==> config.mk <==
export PLATFORM = asap7
export DESIGN_NAME = seg7_scan_driver
export DESIGN_NICKNAME = d
export VERILOG_FILES = /design/src/rtl/seg7_pkg.sv /design/src/rtl/seg7_decode.sv /design/src/rtl/seg7_scan_driver.sv
export SDC_FILE = /design/constraint.sdc
export NUM_CORES = 1
export LEC_CHECK = 0
export BUFFER_PORTS_ARGS = -buffer_cell BUFx4_ASAP7_75t_R
export CORE_MARGIN = 1.2
export CORE_UTILIZATION = 50
export CORNER = BC
export DETAILED_ROUTE_END_ITERATION = 8
export PLACE_DENSITY = 0.72
export SLEW_MARGIN = 10
export SYNTH_ARGS = -nofsm -noshare
export SYNTH_HDL_FRONTEND = slang
export SYNTH_SLANG_ARGS = --single-unit
==> constraint.sdc <==
# times in ps, capacitances in fF
create_clock -name CLK -period 530 [get_ports CLK]
set_clock_uncertainty 5 [all_clocks]
set_input_delay 106 -clock CLK [delete_from_list [all_inputs] [get_ports CLK]]
set_output_delay 106 -clock CLK [all_outputs]
set_load 0.5 [all_outputs]
==> src/rtl/seg7_pkg.sv <==
// Shared types and active-low glyph constants for the 7-segment scan driver.
// Segment order is {g,f,e,d,c,b,a}; a 0 bit lights the segment.
package seg7_pkg;
    typedef logic [3:0] digit_code_t;
    typedef logic [6:0] seg_t;

    localparam digit_code_t CODE_BLANK = 4'hF;

    localparam seg_t SEG_BLANK = 7'h7F;
    localparam seg_t SEG_DASH  = 7'h3F;
    localparam seg_t SEG_0     = 7'h40;
    localparam seg_t SEG_1     = 7'h79;
    localparam seg_t SEG_2     = 7'h24;
    localparam seg_t SEG_3     = 7'h30;
    localparam seg_t SEG_4     = 7'h19;
    localparam seg_t SEG_5     = 7'h12;
    localparam seg_t SEG_6     = 7'h02;
    localparam seg_t SEG_7     = 7'h78;
    localparam seg_t SEG_8     = 7'h00;
    localparam seg_t SEG_9     = 7'h10;
endpackage

==> src/rtl/seg7_decode.sv <==
// Combinational digit-code to active-low segment decoder.
// Codes A..E render a dash; CODE_BLANK turns every segment off.
module seg7_decode
    import seg7_pkg::*;
(
    input  digit_code_t code,
    output seg_t        seg
);
    always_comb begin
        seg = SEG_DASH;
        case (code)
            4'd0:       seg = SEG_0;
            4'd1:       seg = SEG_1;
            4'd2:       seg = SEG_2;
            4'd3:       seg = SEG_3;
            4'd4:       seg = SEG_4;
            4'd5:       seg = SEG_5;
            4'd6:       seg = SEG_6;
            4'd7:       seg = SEG_7;
            4'd8:       seg = SEG_8;
            4'd9:       seg = SEG_9;
            CODE_BLANK: seg = SEG_BLANK;
            default:    seg = SEG_DASH;
        endcase
    end
endmodule

==> src/rtl/seg7_scan_driver.sv <==
// Time-multiplexed common-anode 5-digit driver with per-frame snapshot and dead time.
// Optional macro SCAN_DIMMING_EN adds a 3-bit bright input for PWM dimming of the lit window.
module seg7_scan_driver
    import seg7_pkg::*;
#(
    parameter int SCAN_DIV  = 1000,
    parameter int BLANK_CYC = 8,
    parameter int N_DIG     = 5
) (
    input  logic             CLK,
    input  logic             RST,
    input  logic [3:0]       in6,
    input  logic [3:0]       in5,
    input  logic [3:0]       in4,
    input  logic [3:0]       in3,
    input  logic [3:0]       in2,
    input  logic [N_DIG-1:0] dp_mask,
`ifdef SCAN_DIMMING_EN
    input  logic [2:0]       bright,
`endif
    output seg_t             seg,
    output logic             dp,
    output logic [N_DIG-1:0] an,
    output logic             frame_tick
);
    localparam int PW = $clog2(SCAN_DIV);

    logic [PW-1:0]                presc;
    logic [2:0]                   idx;
    logic [N_DIG-1:0][3:0]        snap;
    logic [N_DIG-1:0]             dp_snap;
    logic                         wrap, frame_end, lit, dim_on;
    logic [2:0]                   pos_sel;
    logic [N_DIG-1:0]             an_lit;
    digit_code_t                  cur_code;
    seg_t                         dec_seg;

    assign wrap      = (presc == PW'(SCAN_DIV - 1));
    assign frame_end = wrap && (idx == 3'(N_DIG - 1));

    always_ff @(posedge CLK or posedge RST) begin
        if (RST) begin
            presc <= '0;
            idx   <= '0;
        end else begin
            presc <= wrap ? '0 : presc + PW'(1);
            if (wrap)
                idx <= (idx == 3'(N_DIG - 1)) ? 3'd0 : idx + 3'd1;
        end
    end

    // Snapshot index 0 holds in6 so idx addresses it directly in scan order.
    always_ff @(posedge CLK or posedge RST) begin
        if (RST) begin
            snap    <= {N_DIG{CODE_BLANK}};
            dp_snap <= '0;
        end else if (frame_end) begin
            snap    <= {in2, in3, in4, in5, in6};
            dp_snap <= dp_mask;
        end
    end

`ifdef SCAN_DIMMING_EN
    logic [2:0]    bright_q;
    logic [PW-1:0] lit_pos;

    always_ff @(posedge CLK or posedge RST) begin
        if (RST)            bright_q <= 3'd7;
        else if (frame_end) bright_q <= bright;
    end

    assign lit_pos = presc - PW'(BLANK_CYC);
    assign dim_on  = (lit_pos[2:0] <= bright_q);
`else
    assign dim_on = 1'b1;
`endif

    assign cur_code = snap[idx];
    assign pos_sel  = 3'(N_DIG - 1) - idx;
    assign an_lit   = ~(N_DIG'(1) << pos_sel);
    assign lit      = (presc >= PW'(BLANK_CYC)) && dim_on;

    seg7_decode u_decode (
        .code (cur_code),
        .seg  (dec_seg)
    );

    // Segment data moves only at slot start, which always falls inside the dark window.
    always_ff @(posedge CLK or posedge RST) begin
        if (RST) begin
            seg        <= SEG_BLANK;
            dp         <= 1'b1;
            an         <= '1;
            frame_tick <= 1'b0;
        end else begin
            seg        <= dec_seg;
            dp         <= ~dp_snap[pos_sel];
            an         <= lit ? an_lit : '1;
            frame_tick <= frame_end;
        end
    end
endmodule

; Word level (Yosys, flattened, before mapping)
; Memory sizes are Yosys's and may differ from the RTL's. A register that Yosys moved wholly into a read port is not among the register bits.
; Cells that the tools add are included.
[classes]
addsub = 3
order_cmp = 3
n_eq_ne = 2
shift = 1
n_mux = 7
n_bitwise = 2
n_reduce_logical = 1
[ops]
columns = cell, n
row1 = $bmux W4 S3, 1
row2 = $add A10 B1 Y10 const B, 1
row3 = $eq A10 B10 Y1 const B, 1
row4 = $ge A10 B4 Y1 const B, 1
row5 = $mux W10, 1
row6 = $lt A3 B4 Y1 const B, 2
row7 = $mux W5, 1
row8 = $not A5 Y5, 1
row9 = $shl A1 B3 Y5 const A, 1
row10 = $mux W4, 1
row11 = $add A3 B1 Y3 const B, 1
row12 = $bmux W1 S3, 1
row13 = $eq A3 B3 Y1 const B, 1
row14 = $mux W3, 1
row15 = $sub A3 B3 Y3 const A, 1
row16 = $logic_and A1 B1 Y1, 1
row17 = $mux W1, 1
row18 = $not A1 Y1, 1
[totals]
reg_bits = 45
romBits = 112
input_bits = 27
out_inout_bits = 14
word_cells = 31
memories = 1
[mem_list]
columns = memory, depth, word_bits, read_ports, rd_ports_with_merged_regs, write_ports, line
row1 = (no name shown), 16, 7, 1, 1, 0, seg7_decode.sv:11  ; case (code)

; Logic depth before layout (Yosys ltp)
; Gate-level depths: netlist of run 1.
[logic_depth]
word_depth = 4
ltp_mapped = 8
ltp_nobuf = 6

; By module
; Synthesis of run 1 repeated with hierarchy kept, for this count alone.
[hier_totals]
hier_cells = 255
area_unflattened_um2 = 38.622
[modules_own_cells]
columns = module, instances, cells_per_inst, area_per_inst_um2, seq_area_each_um2
row1 = seg7_scan_driver, 1, 229, 36.231, 19.712
row2 = seg7_decode, 1, 26, 2.391, 0.000

; Worst setup path before layout of run 1
; Ideal clock, no wire load.
[synth_path]
path_type = flip-flop to flip-flop
start = reg presc[0]
end = reg presc[9]
setup_ps = 14.6
arrival_time_ps = 199.6
setup_slack_ps = 310.8
stages_incl_launch_ff = 7
n_path_buf = 0
cell_sequence = DFFASRHQNx1 > OR4x1 > OR2x2 > OR3x1 > OR3x1 > XOR2x2 > AND2x2
[synth_between]
elab_chain_cells = 2
elab_cells_between_ends = 3
[synth_lines]
columns = element, line
row1 = start: declaration, seg7_scan_driver.sv:28  ; logic [PW-1:0] presc;
row2 = start signal: assignment, seg7_scan_driver.sv:46  ; presc <= wrap ? '0 : presc + PW'(1);
row3 = $add A10 B1 Y10 or $eq A10 B10 Y1 (tied branches), "seg7_scan_driver.sv:46, seg7_scan_driver.sv:38"
row4 = $mux W10 (*), seg7_scan_driver.sv:46
; Mark *: on every way between the ends. The rest lies on a longest branch, timed or not.
; A chain may end at the register's enable or synchronous reset.

; Final worst setup path of run 1
[layout_path]
start = reg idx[1]
end = reg snap[3] (netlist bit)
[layout_between]
elab_chain_cells = 2
[layout_lines]
columns = element, line
row1 = start: declaration, seg7_scan_driver.sv:29  ; logic [2:0] idx;
row2 = start signal: assignment, seg7_scan_driver.sv:48  ; idx <= (idx == 3'(N_DIG - 1)) ? 3'd0 : idx + 3'd1;
row3 = $eq A3 B3 Y1, seg7_scan_driver.sv:39  ; assign frame_end = wrap && (idx == 3'(N_DIG - 1));
row4 = $logic_and A1 B1 Y1, seg7_scan_driver.sv:39
row5 = end signal: assignment, seg7_scan_driver.sv:55  ; snap <= {N_DIG{CODE_BLANK}};
row6 = end signal: assignment, seg7_scan_driver.sv:58  ; snap <= {in2, in3, in4, in5, in6};
row7 = end: declaration, seg7_scan_driver.sv:30  ; logic [N_DIG-1:0][3:0] snap;
; No other way between the ends.

==> impl_metrics.tcl, run 1 <==
set metrics [dict create \
    setup_violations 0 \
    relSlewSlack 0.310 \
    ant_nets 0 \
    drive_gt1_frac 0.331 \
    die_h_um 11.1 \
    start_util 0.526 \
    p_seq_frac 0.552 \
    via_per_inst 5.99 \
    drc 0 \
    synth_top_area_frac 0.518 \
    firstDrtPassIters 3 \
    dieArea_um2 124 \
    seqCellArea_um2 19.7 \
    tns_ps 0 \
    ys_seq_elements 52 \
    finalCritPeriodShare 0.633 \
    r2r-end "snap[3]" \
    syn_to_final_growth_pct 19.0 \
    track_usage 0.0613 \
    insertion_delay_ps 42 \
    gp_congestion 0.514 \
    die_w_um 11.1 \
    swShare 0.321 \
    yosys-top-cells-area "DFFASRHQNx1 52%, OA21x2 8.3%, NAND2x1 7.8%, OR3x1 3.9%, AND2x2 3.0%" \
    multi_input_area_um2 15.6 \
    worst_pin_slew_ps 221 \
    cp-startpoint "idx[1]" \
    worstPathRequired_ps 554 \
    grt_max_degree 53 \
    synth_warnings 1 \
    num_rows 31 \
    rsz0062_at_grt "no" \
    crit_top_cell "NAND2x1" \
    wl_per_cell_um 1.49 \
    grt_pass1_vias 2143 \
    max_stage_delay_ps 95 \
    synth.most_common_cell "DFFASRHQNx1" \
    critical_path.endpoint "snap[3]" \
    rrSetupSlack_ps 194 \
    vdd_ir_drop_max_mv 1.33 \
    clock_sinks 52 \
    end_kind "flip-flop" \
    dpl.hpwl_um 439 \
    grt_overflow_total 0 \
    numCtsBuffers 5 \
    leakagePower_nw 23.7 \
    wirelength_um 589 \
    power.share.clock 0.364 \
    vias 2360 \
    synth_seq_area_share 0.518 \
    reg2reg_depth 5 \
    utilization 0.626 \
    fmax_ghz 2.98 \
    layout.nets 360 \
    startpoint_type "flip-flop" \
    cap_viol_max_count 0 \
    clk_pin_slew_ps 31 \
    synth_cell_types 32 \
    ctsLongestPathBuffers 2 \
    antenna_cells 0 \
    drv_slew 0 \
    syn_area_um2 38.1 \
    cts_hold_buf 0 \
    synth_flop_cell "DFFASRHQNx1" \
    wl_m2_um 242 \
    async_flop_share 1.00 \
    drt_iter0_markers 96 \
    period_needed_ps 336 \
    core_um2 72.3 \
    nFillCells 387 \
    cp_slowest_cell "OR4x1" \
    avgSynthCellArea_um2 0.153 \
    grt_pass1_wl_um 999 \
    cts_resized 0 \
    cts_tree "built" \
    m4WireLength_um 58 \
    port_buffers 40 \
    synth_common_cells "52 x DFFASRHQNx1, 34 x NAND2x1, 31 x OA21x2" \
    yosysTopAreaCell "DFFASRHQNx1" \
    htree_num_levels 2 \
    cp_cell_sequence "NAND2x1 > OR4x1 > BUFx3 > NAND2x1 > OA21x2" \
    combPwrFrac 0.084 \
    cp_data_arrival_time_ps 360 \
    outcome "finished clean" \
    p_sw_w 0.0000507 \
    crit_type "flip-flop to flip-flop" \
    power.internal_w 0.000107 \
    cp_max_fo 28 \
    route.m3.wl_um 273 \
    power.density_mw_per_mm2 3490 \
    io_pins 41 \
    hp-class "flip-flop to flip-flop" \
    timing.rr.start "idx[1]" \
    postCtsSetupBuffers 0 \
    syn_inst 248 \
    final_hold_viol_count 0 \
    cts-root-buf "BUFx2" \
]
[state kept, by name, summed over array words and instances, names as in the netlist]
| name | count |
|---|---|
| seg | 7 |
| dp_snap | 5 |
| an | 5 |
| idx | 3 |
| dp | 1 |
| snap | 20 |
| frame_tick | 1 |
| presc | 10 |
[cell type report]
type                            count  share of cell area
Tie cell                           52              0.0502
Timing Repair Buffer               41              0.0921
Tap cell                           62              0.0399
Sequential cell                    52               0.435
Clock buffer                        5             0.00805
Clock inverter                      1             0.00161
Inverter                           26              0.0271
Multi-Input combinational cell    155               0.346
[routing by layer]
metal	global-route usage	vias up	part of all wire
M6	0	0	0
M2	0.146	1289	0.41
M4	0.0279	17	0.098
M5	0.0172	0	0.025
M3	0.111	116	0.46
M7	0	-	0
M1	-	938	-
[worst max-delay path, delay by kind of cell, from the launching register on]
family	cells	cell delay, ps
AND/OR/NAND/NOR	3	141
flip-flops	1	92
buffers and inverters	1	53
AO/OA/AOI/OAI	1	17
[power groups by stage]
stage	logic (W)	registers, W	clock network [W]
finish	0.0000133	0.0000872	0.0000574
global route	0.0000141	0.0000872	0.0000619
CTS	0.0000132	0.0000872	0.0000583
detailed placement	0.0000132	0.0000902	0
global placement	0.0000132	0.0000902	0
floorplan	0.00000576	0.0000902	0
[worst min-delay path by stage]
stage / start / to / slack (ps) / cells after the start
finish: presc[0] / presc[0] / 36 / 0
global route: presc[0] / presc[0] / 37 / 0
CTS: presc[0] / presc[0] / 36 / 0
detailed placement: presc[0] / presc[0] / 38 / 0
global placement: presc[0] / presc[0] / 37 / 0
floorplan: presc[0] / presc[0] / 35 / 0
[placed cells by master (no fill, tap or decap), drive strengths merged]
master / count
BUF: 46
OR3: 18
NOR2: 2
INV: 27
AO21: 9
NOR3: 3
OR4: 6
XNOR2: 2
TIEHI: 52
DFFASRHQN: 52
OA211: 5
AO22: 1
NAND2: 34
AND2: 13
AND4: 5
NAND3: 1
XOR2: 5
AOI221: 1
OAI21: 4
AND3: 7
OAI22: 1
OA21: 31
OR2: 3
AO221: 2
AOI21: 2
[stage by stage]
step,instance area (µm²),cells,hold slack (ps),setup WS (ps),total power (W)
4_1_cts,45.3,394,36.0,199,0.000159
5_1_grt,45.3,394,37.2,186,0.000163
3_5_place_dp,44.8,388,38.3,203,0.000103
6_report,45.3,394,35.8,194,0.000158
3_3_place_gp,44.8,388,37.2,207,0.000103
2_1_floorplan,40.3,299,35.4,244,0.0000960
[logic make-up (layout without fill, tap and decap cells)]
kind of cell	after synthesis	after routing	synth area share
and+or+nand+nor	92	92	0.224
xor gates and xnor gates	7	7	0.0295
other	1	52	0.00115
buffers and inverters	40	73	0.0697
DFF	52	52	0.518
AOI/OAI and AO/OA	56	56	0.158
Note: power is estimated with default switching activity, not from simulation.
==> inputs of run 2 (changes only) <==
ABC_AREA = 1   (was not set)
PLACE_DENSITY = 0.75   (was 0.72)
clock period = 271 ps   (was 530 ps; I/O delays follow)
==> impl_metrics.tcl, run 2 <==
set metrics [dict create \
    port_buffers 40 \
    antenna_cells 0 \
    swShare 0.265 \
    fmax_ghz 4.24 \
    cts_resized 0 \
    rsz0062_at_grt "no" \
    dp.cells 472 \
    vdd_ir_drop_max_mv 2.77 \
    num_rows 33 \
    async_flop_share 1.00 \
    yosys-top-cells-area "DFFASRHQNx1 46%, OAI21x1 11%, INVx1 7.2%, NAND2x1 7.0%, NOR2x1 6.6%" \
    power.density_mw_per_mm2 7720 \
    start_util 0.522 \
    dpl.hpwl_um 535 \
    grt_pass1_wl_mm 1.16 \
    power.internal_w 0.000292 \
    p_seq_frac 0.563 \
    cap_viol_max_count 0 \
    hold_slack_ps 19.2 \
    grt_pass1_vias 2562 \
    yosysTopAreaCell "DFFASRHQNx1" \
    cts_hold_buf 0 \
    cp_max_fo 14 \
    insertion_delay_ps 42 \
    drv_slew 0 \
    die_h_um 11.6 \
    power.share.clock 0.357 \
    hp-class "input port to asynchronous set/reset pin" \
    ant_nets 0 \
    clk_pin_slew_ps 31 \
    synth.most_common_cell "INVx1" \
    cts-root-buf "BUFx2" \
    combPwrFrac 0.080 \
    drc 0 \
    syn_to_final_growth_pct 20.5 \
    cp_data_arrival_time_ps 259 \
    p_sw_w 0.000105 \
    die_w_um 11.6 \
    syn_area_um2 42.7 \
    top_register "snap" \
    stdcell_count 479 \
    postCtsSetupBuffers 0 \
    worstPathRequired_ps 294 \
    synth_top_area_frac 0.462 \
    period_needed_ps 236 \
    wl_per_cell_um 1.41 \
    grt_max_degree 40 \
    final_cell_mix "69 x INVx1, 52 x DFFASRHQNx1, 52 x TIEHIx1" \
    largest_register_ffs 20 \
    seqCellArea_um2 19.7 \
    layout.nets 440 \
    vias 2658 \
    nFillCells 426 \
    ys_seq_elements 52 \
    synth_common_cells "70 x INVx1, 52 x DFFASRHQNx1, 39 x OAI21x1" \
    setup_violations 0 \
    finalCritPeriodShare 0.871 \
    end_kind "flip-flop" \
    grt_overflow_total 0 \
    synth_seq_area_share 0.462 \
    utilization 0.629 \
    dieArea_um2 135 \
    avgSynthCellArea_um2 0.135 \
    tns_ps 0 \
    firstDrtPassIters 2 \
    drt_iter0_markers 37 \
    syn_inst 317 \
    htree_num_levels 2 \
    synth_flop_cell "DFFASRHQNx1" \
    synth_cell_types 27 \
    io_pins 41 \
    ctsLongestPathBuffers 2 \
    relSlewSlack 0.768 \
    numCtsBuffers 5 \
    multi_input_area_um2 18.4 \
    final_common_cell "INVx1" \
    cts_tree "built" \
    wirelength_um 674 \
    via_per_inst 5.55 \
    gp_congestion 0.515 \
    startpoint_type "flip-flop" \
    leakagePower_nw 30.7 \
    track_usage 0.0648 \
    core_um2 81.8 \
    worst_pin_slew_ps 74.2 \
    largestRegisters "snap (20), presc (10), seg (7)" \
    crit_type "flip-flop to flip-flop" \
    clock_sinks 52 \
    final_hold_viol_count 0 \
    drive_gt1_frac 0.218 \
    outcome "finished clean" \
    synth_warnings 1 \
]
## run 2: cell types whose count changed after synthesis, sizes merged, moves of 4 or more
cell	previous run	this run
AOI21	2	9
AND2	13	9
INV	26	78
OAI21	4	39
OR3	18	0
OA211	5	0
NAND2	34	40
NOR2	2	36
OA21	31	3
BUF	14	9
AO21	9	21
## run 2: layer usage
metal | vias to the layer above | global-route usage | wire [µm]
M4 | 25 | 0.0194 | 52
M3 | 114 | 0.130 | 336
M5 | 0 | 0.0225 | 31
M7 | - | 0 | 0
M6 | 0 | 0 | 0
M2 | 1426 | 0.145 | 253
M1 | 1093 | - | -
## run 2: worst max-delay path, cell delays in order (launching register included)
cell         delay, ps
DFFASRHQNx1         53
NOR2x1              18
AND2x2              22
NAND2x1             25
INVx3               20
NAND2x1             25
BUFx3               27
NAND2x1             12
OAI21x1              7
## run 2: logic make-up after synthesis
| family | synth area share |
|---|---|
| AO/OA/AOI/OAI | 0.188 |
| XOR/XNOR | 0.0229 |
| buffers and inverters | 0.106 |
| flip-flops | 0.462 |
| other | 0.00102 |
| AND/OR/NAND/NOR | 0.220 |
## run 2: area by class of cell
type                    count  area share
repair buffers             47      0.0936
tie cells                  52      0.0442
inverters                  78      0.0703
clock buffers               7      0.0130
flip-flops and latches     52       0.383
multi-input cells         177       0.358
well taps                  66      0.0374
## run 2: path summary, 6_finish.rpt
| path | startpoint | end | slack (ps) | cells after the start |
|---|---|---|---|---|
| worst max-delay path | presc[0] | snap[2] | 35 | 8 |
| worst min register to register | presc[0] | presc[0] | 31 | 0 |
| max in group asynchronous | RST | snap[19] | 162 | 3 |
| min in group CLK | dp_mask[4] | dp_snap[4] | 19 | 3 |
| worst min-delay path | RST | frame_tick | 19 | 2 |
| worst max register to register | presc[0] | snap[2] | 35 | 8 |
## run 2: power groups by stage
stage / logic (W) / clock network [W] / registers, W
2_1_floorplan: 0.0000159 / 0 / 0.000231
3_3_place_gp: 0.0000314 / 0 / 0.000231
3_5_place_dp: 0.0000316 / 0 / 0.000231
4_1_cts: 0.0000316 / 0.000145 / 0.000223
5_1_grt: 0.0000338 / 0.000150 / 0.000223
6_report: 0.0000316 / 0.000142 / 0.000223
## run 2: through the flow
step / cell area, µm² / setup slack [ps] / power (W)
2_1_floorplan: 44.9 / 36.8 / 0.000247
3_3_place_gp: 50.7 / 48.6 / 0.000262
3_5_place_dp: 50.7 / 44.2 / 0.000262
5_1_grt: 51.4 / 26.1 / 0.000408
4_1_cts: 51.4 / 38.6 / 0.000400
6_report: 51.4 / 35.0 / 0.000397
==> inputs of run 3 (changes only) <==
CAP_MARGIN = 15   (was not set)
CORE_UTILIZATION = 53   (was 50)
PLACE_DENSITY = 0.78   (was 0.75)
==> impl_metrics.tcl, run 3 (synthesis results as in run 2) <==
set metrics [dict create \
    outcome "finished clean" \
    drv_slew 0 \
    drt_iter0_markers 82 \
    end_kind "flip-flop" \
    track_usage 0.0669 \
    cts-root-buf "BUFx2" \
    final_cell_mix "69 x INVx1, 52 x DFFASRHQNx1, 52 x TIEHIx1" \
    hp-class "input port to flip-flop" \
    top_register "snap" \
    num_rows 32 \
    start_util 0.554 \
    crit_type "flip-flop to flip-flop" \
    grt_max_degree 53 \
    gp_congestion 0.518 \
    grt_pass1_vias 2576 \
    cp_data_arrival_time_ps 264 \
    drc 0 \
    clock_sinks 52 \
    rsz0062_at_grt "no" \
    relSlewSlack 0.718 \
    vias 2635 \
    antenna_cells 0 \
    power.density_mw_per_mm2 7890 \
    layout.nets 439 \
    numCtsBuffers 5 \
    die_w_um 11.4 \
    grt_overflow_total 0 \
    clk_pin_slew_ps 36 \
    wl_per_cell_um 1.36 \
    final_cell_area_um2 51.4 \
    grt_pass1_wl_mm 1.13 \
    worstPathRequired_ps 295 \
    die_h_um 11.4 \
    worst_pin_slew_ps 90.4 \
    final_hold_viol_count 0 \
    vdd_ir_drop_max_mv 2.67 \
    insertion_delay_ps 44 \
    fmax_ghz 4.16 \
    drive_gt1_frac 0.218 \
    tns_ps 0 \
    io_pins 41 \
    core_um2 77.0 \
    final_common_cell "INVx1" \
    postCtsSetupBuffers 0 \
    placed_cell_area_um2 50.6 \
    dieArea_um2 129 \
    via_per_inst 5.52 \
    largest_register_ffs 20 \
    ant_nets 0 \
    place_ws_ps 39.3 \
    setup_violations 0 \
    ctsLongestPathBuffers 2 \
    cp_max_fo 18 \
    htree_num_levels 2 \
    startpoint_type "flip-flop" \
    cap_viol_max_count 0 \
    finalCritPeriodShare 0.886 \
    period_needed_ps 240 \
    fin_ws_ps 30.9 \
    wirelength_um 648 \
    firstDrtPassIters 2 \
    syn_to_final_growth_pct 20.3 \
    cts_hold_buf 0 \
    largestRegisters "snap (20), presc (10), seg (7)" \
    port_buffers 40 \
    leakagePower_nw 30.7 \
    cts_tree "built" \
    cts_resized 0 \
    dpl.hpwl_um 506 \
]
==> run 3: through the flow <==
step                instances  hold slack, ps  power (W)  utilization
floorplan                 368            30.0   0.000247            -
global placement          469            32.1   0.000262        0.657
detailed placement        469            32.0   0.000262        0.657
CTS                       477            16.9   0.000408        0.667
global route              477            15.5   0.000417        0.667
finish                    477            17.1   0.000405        0.667
==> run 3: area by class of cell <==
class                           count  area [µm²]
Inverter                           78        3.62
Tie cell                           52        2.27
Multi-Input combinational cell    177        18.4
Clock inverter                      2       0.160
Clock buffer                        6       0.598
Tap cell                           64        1.87
Fill cell                         435        25.6
Sequential cell                    52        19.7
Timing Repair Buffer               46        4.72
==> run 3: worst max-delay path, cell delays in order, from the launching register on <==
cell and delay (ps):
DFFASRHQNx1 69, NAND2x2 28, NOR2x2 34, INVx4 14, NOR2x2 8, AOI21x1 25, AND2x4 22, NOR2x1 9
OAI21x1 9
==> run 3: layer usage <==
layer	track usage	wire (µm)
M2	0.150	238
M3	0.135	331
M4	0.0219	52
M5	0.0207	25
M6	0	0
M7	0	0
==> run 3: final timing paths <==
path,endpoint,slack (ps),depth (start not counted),from
min in group asynchronous,presc[8],29,3,RST
worst min register to register,presc[0],31,0,presc[0]
max in group asynchronous,snap[0],181,3,RST
worst min-delay path,snap[15],17,3,in3[3]
worst max-delay path,seg[3],31,8,idx[0]
worst max register to register,seg[3],31,8,idx[0]
==> run 3: power by group <==
group          switching (W)  leakage, nW  total (W)  internal (W)
logic              0.0000182         23.8  0.0000316     0.0000133
registers                  0         6.39   0.000223      0.000223
clock network      0.0000944        0.560   0.000150     0.0000555
total               0.000113         30.7   0.000405      0.000292
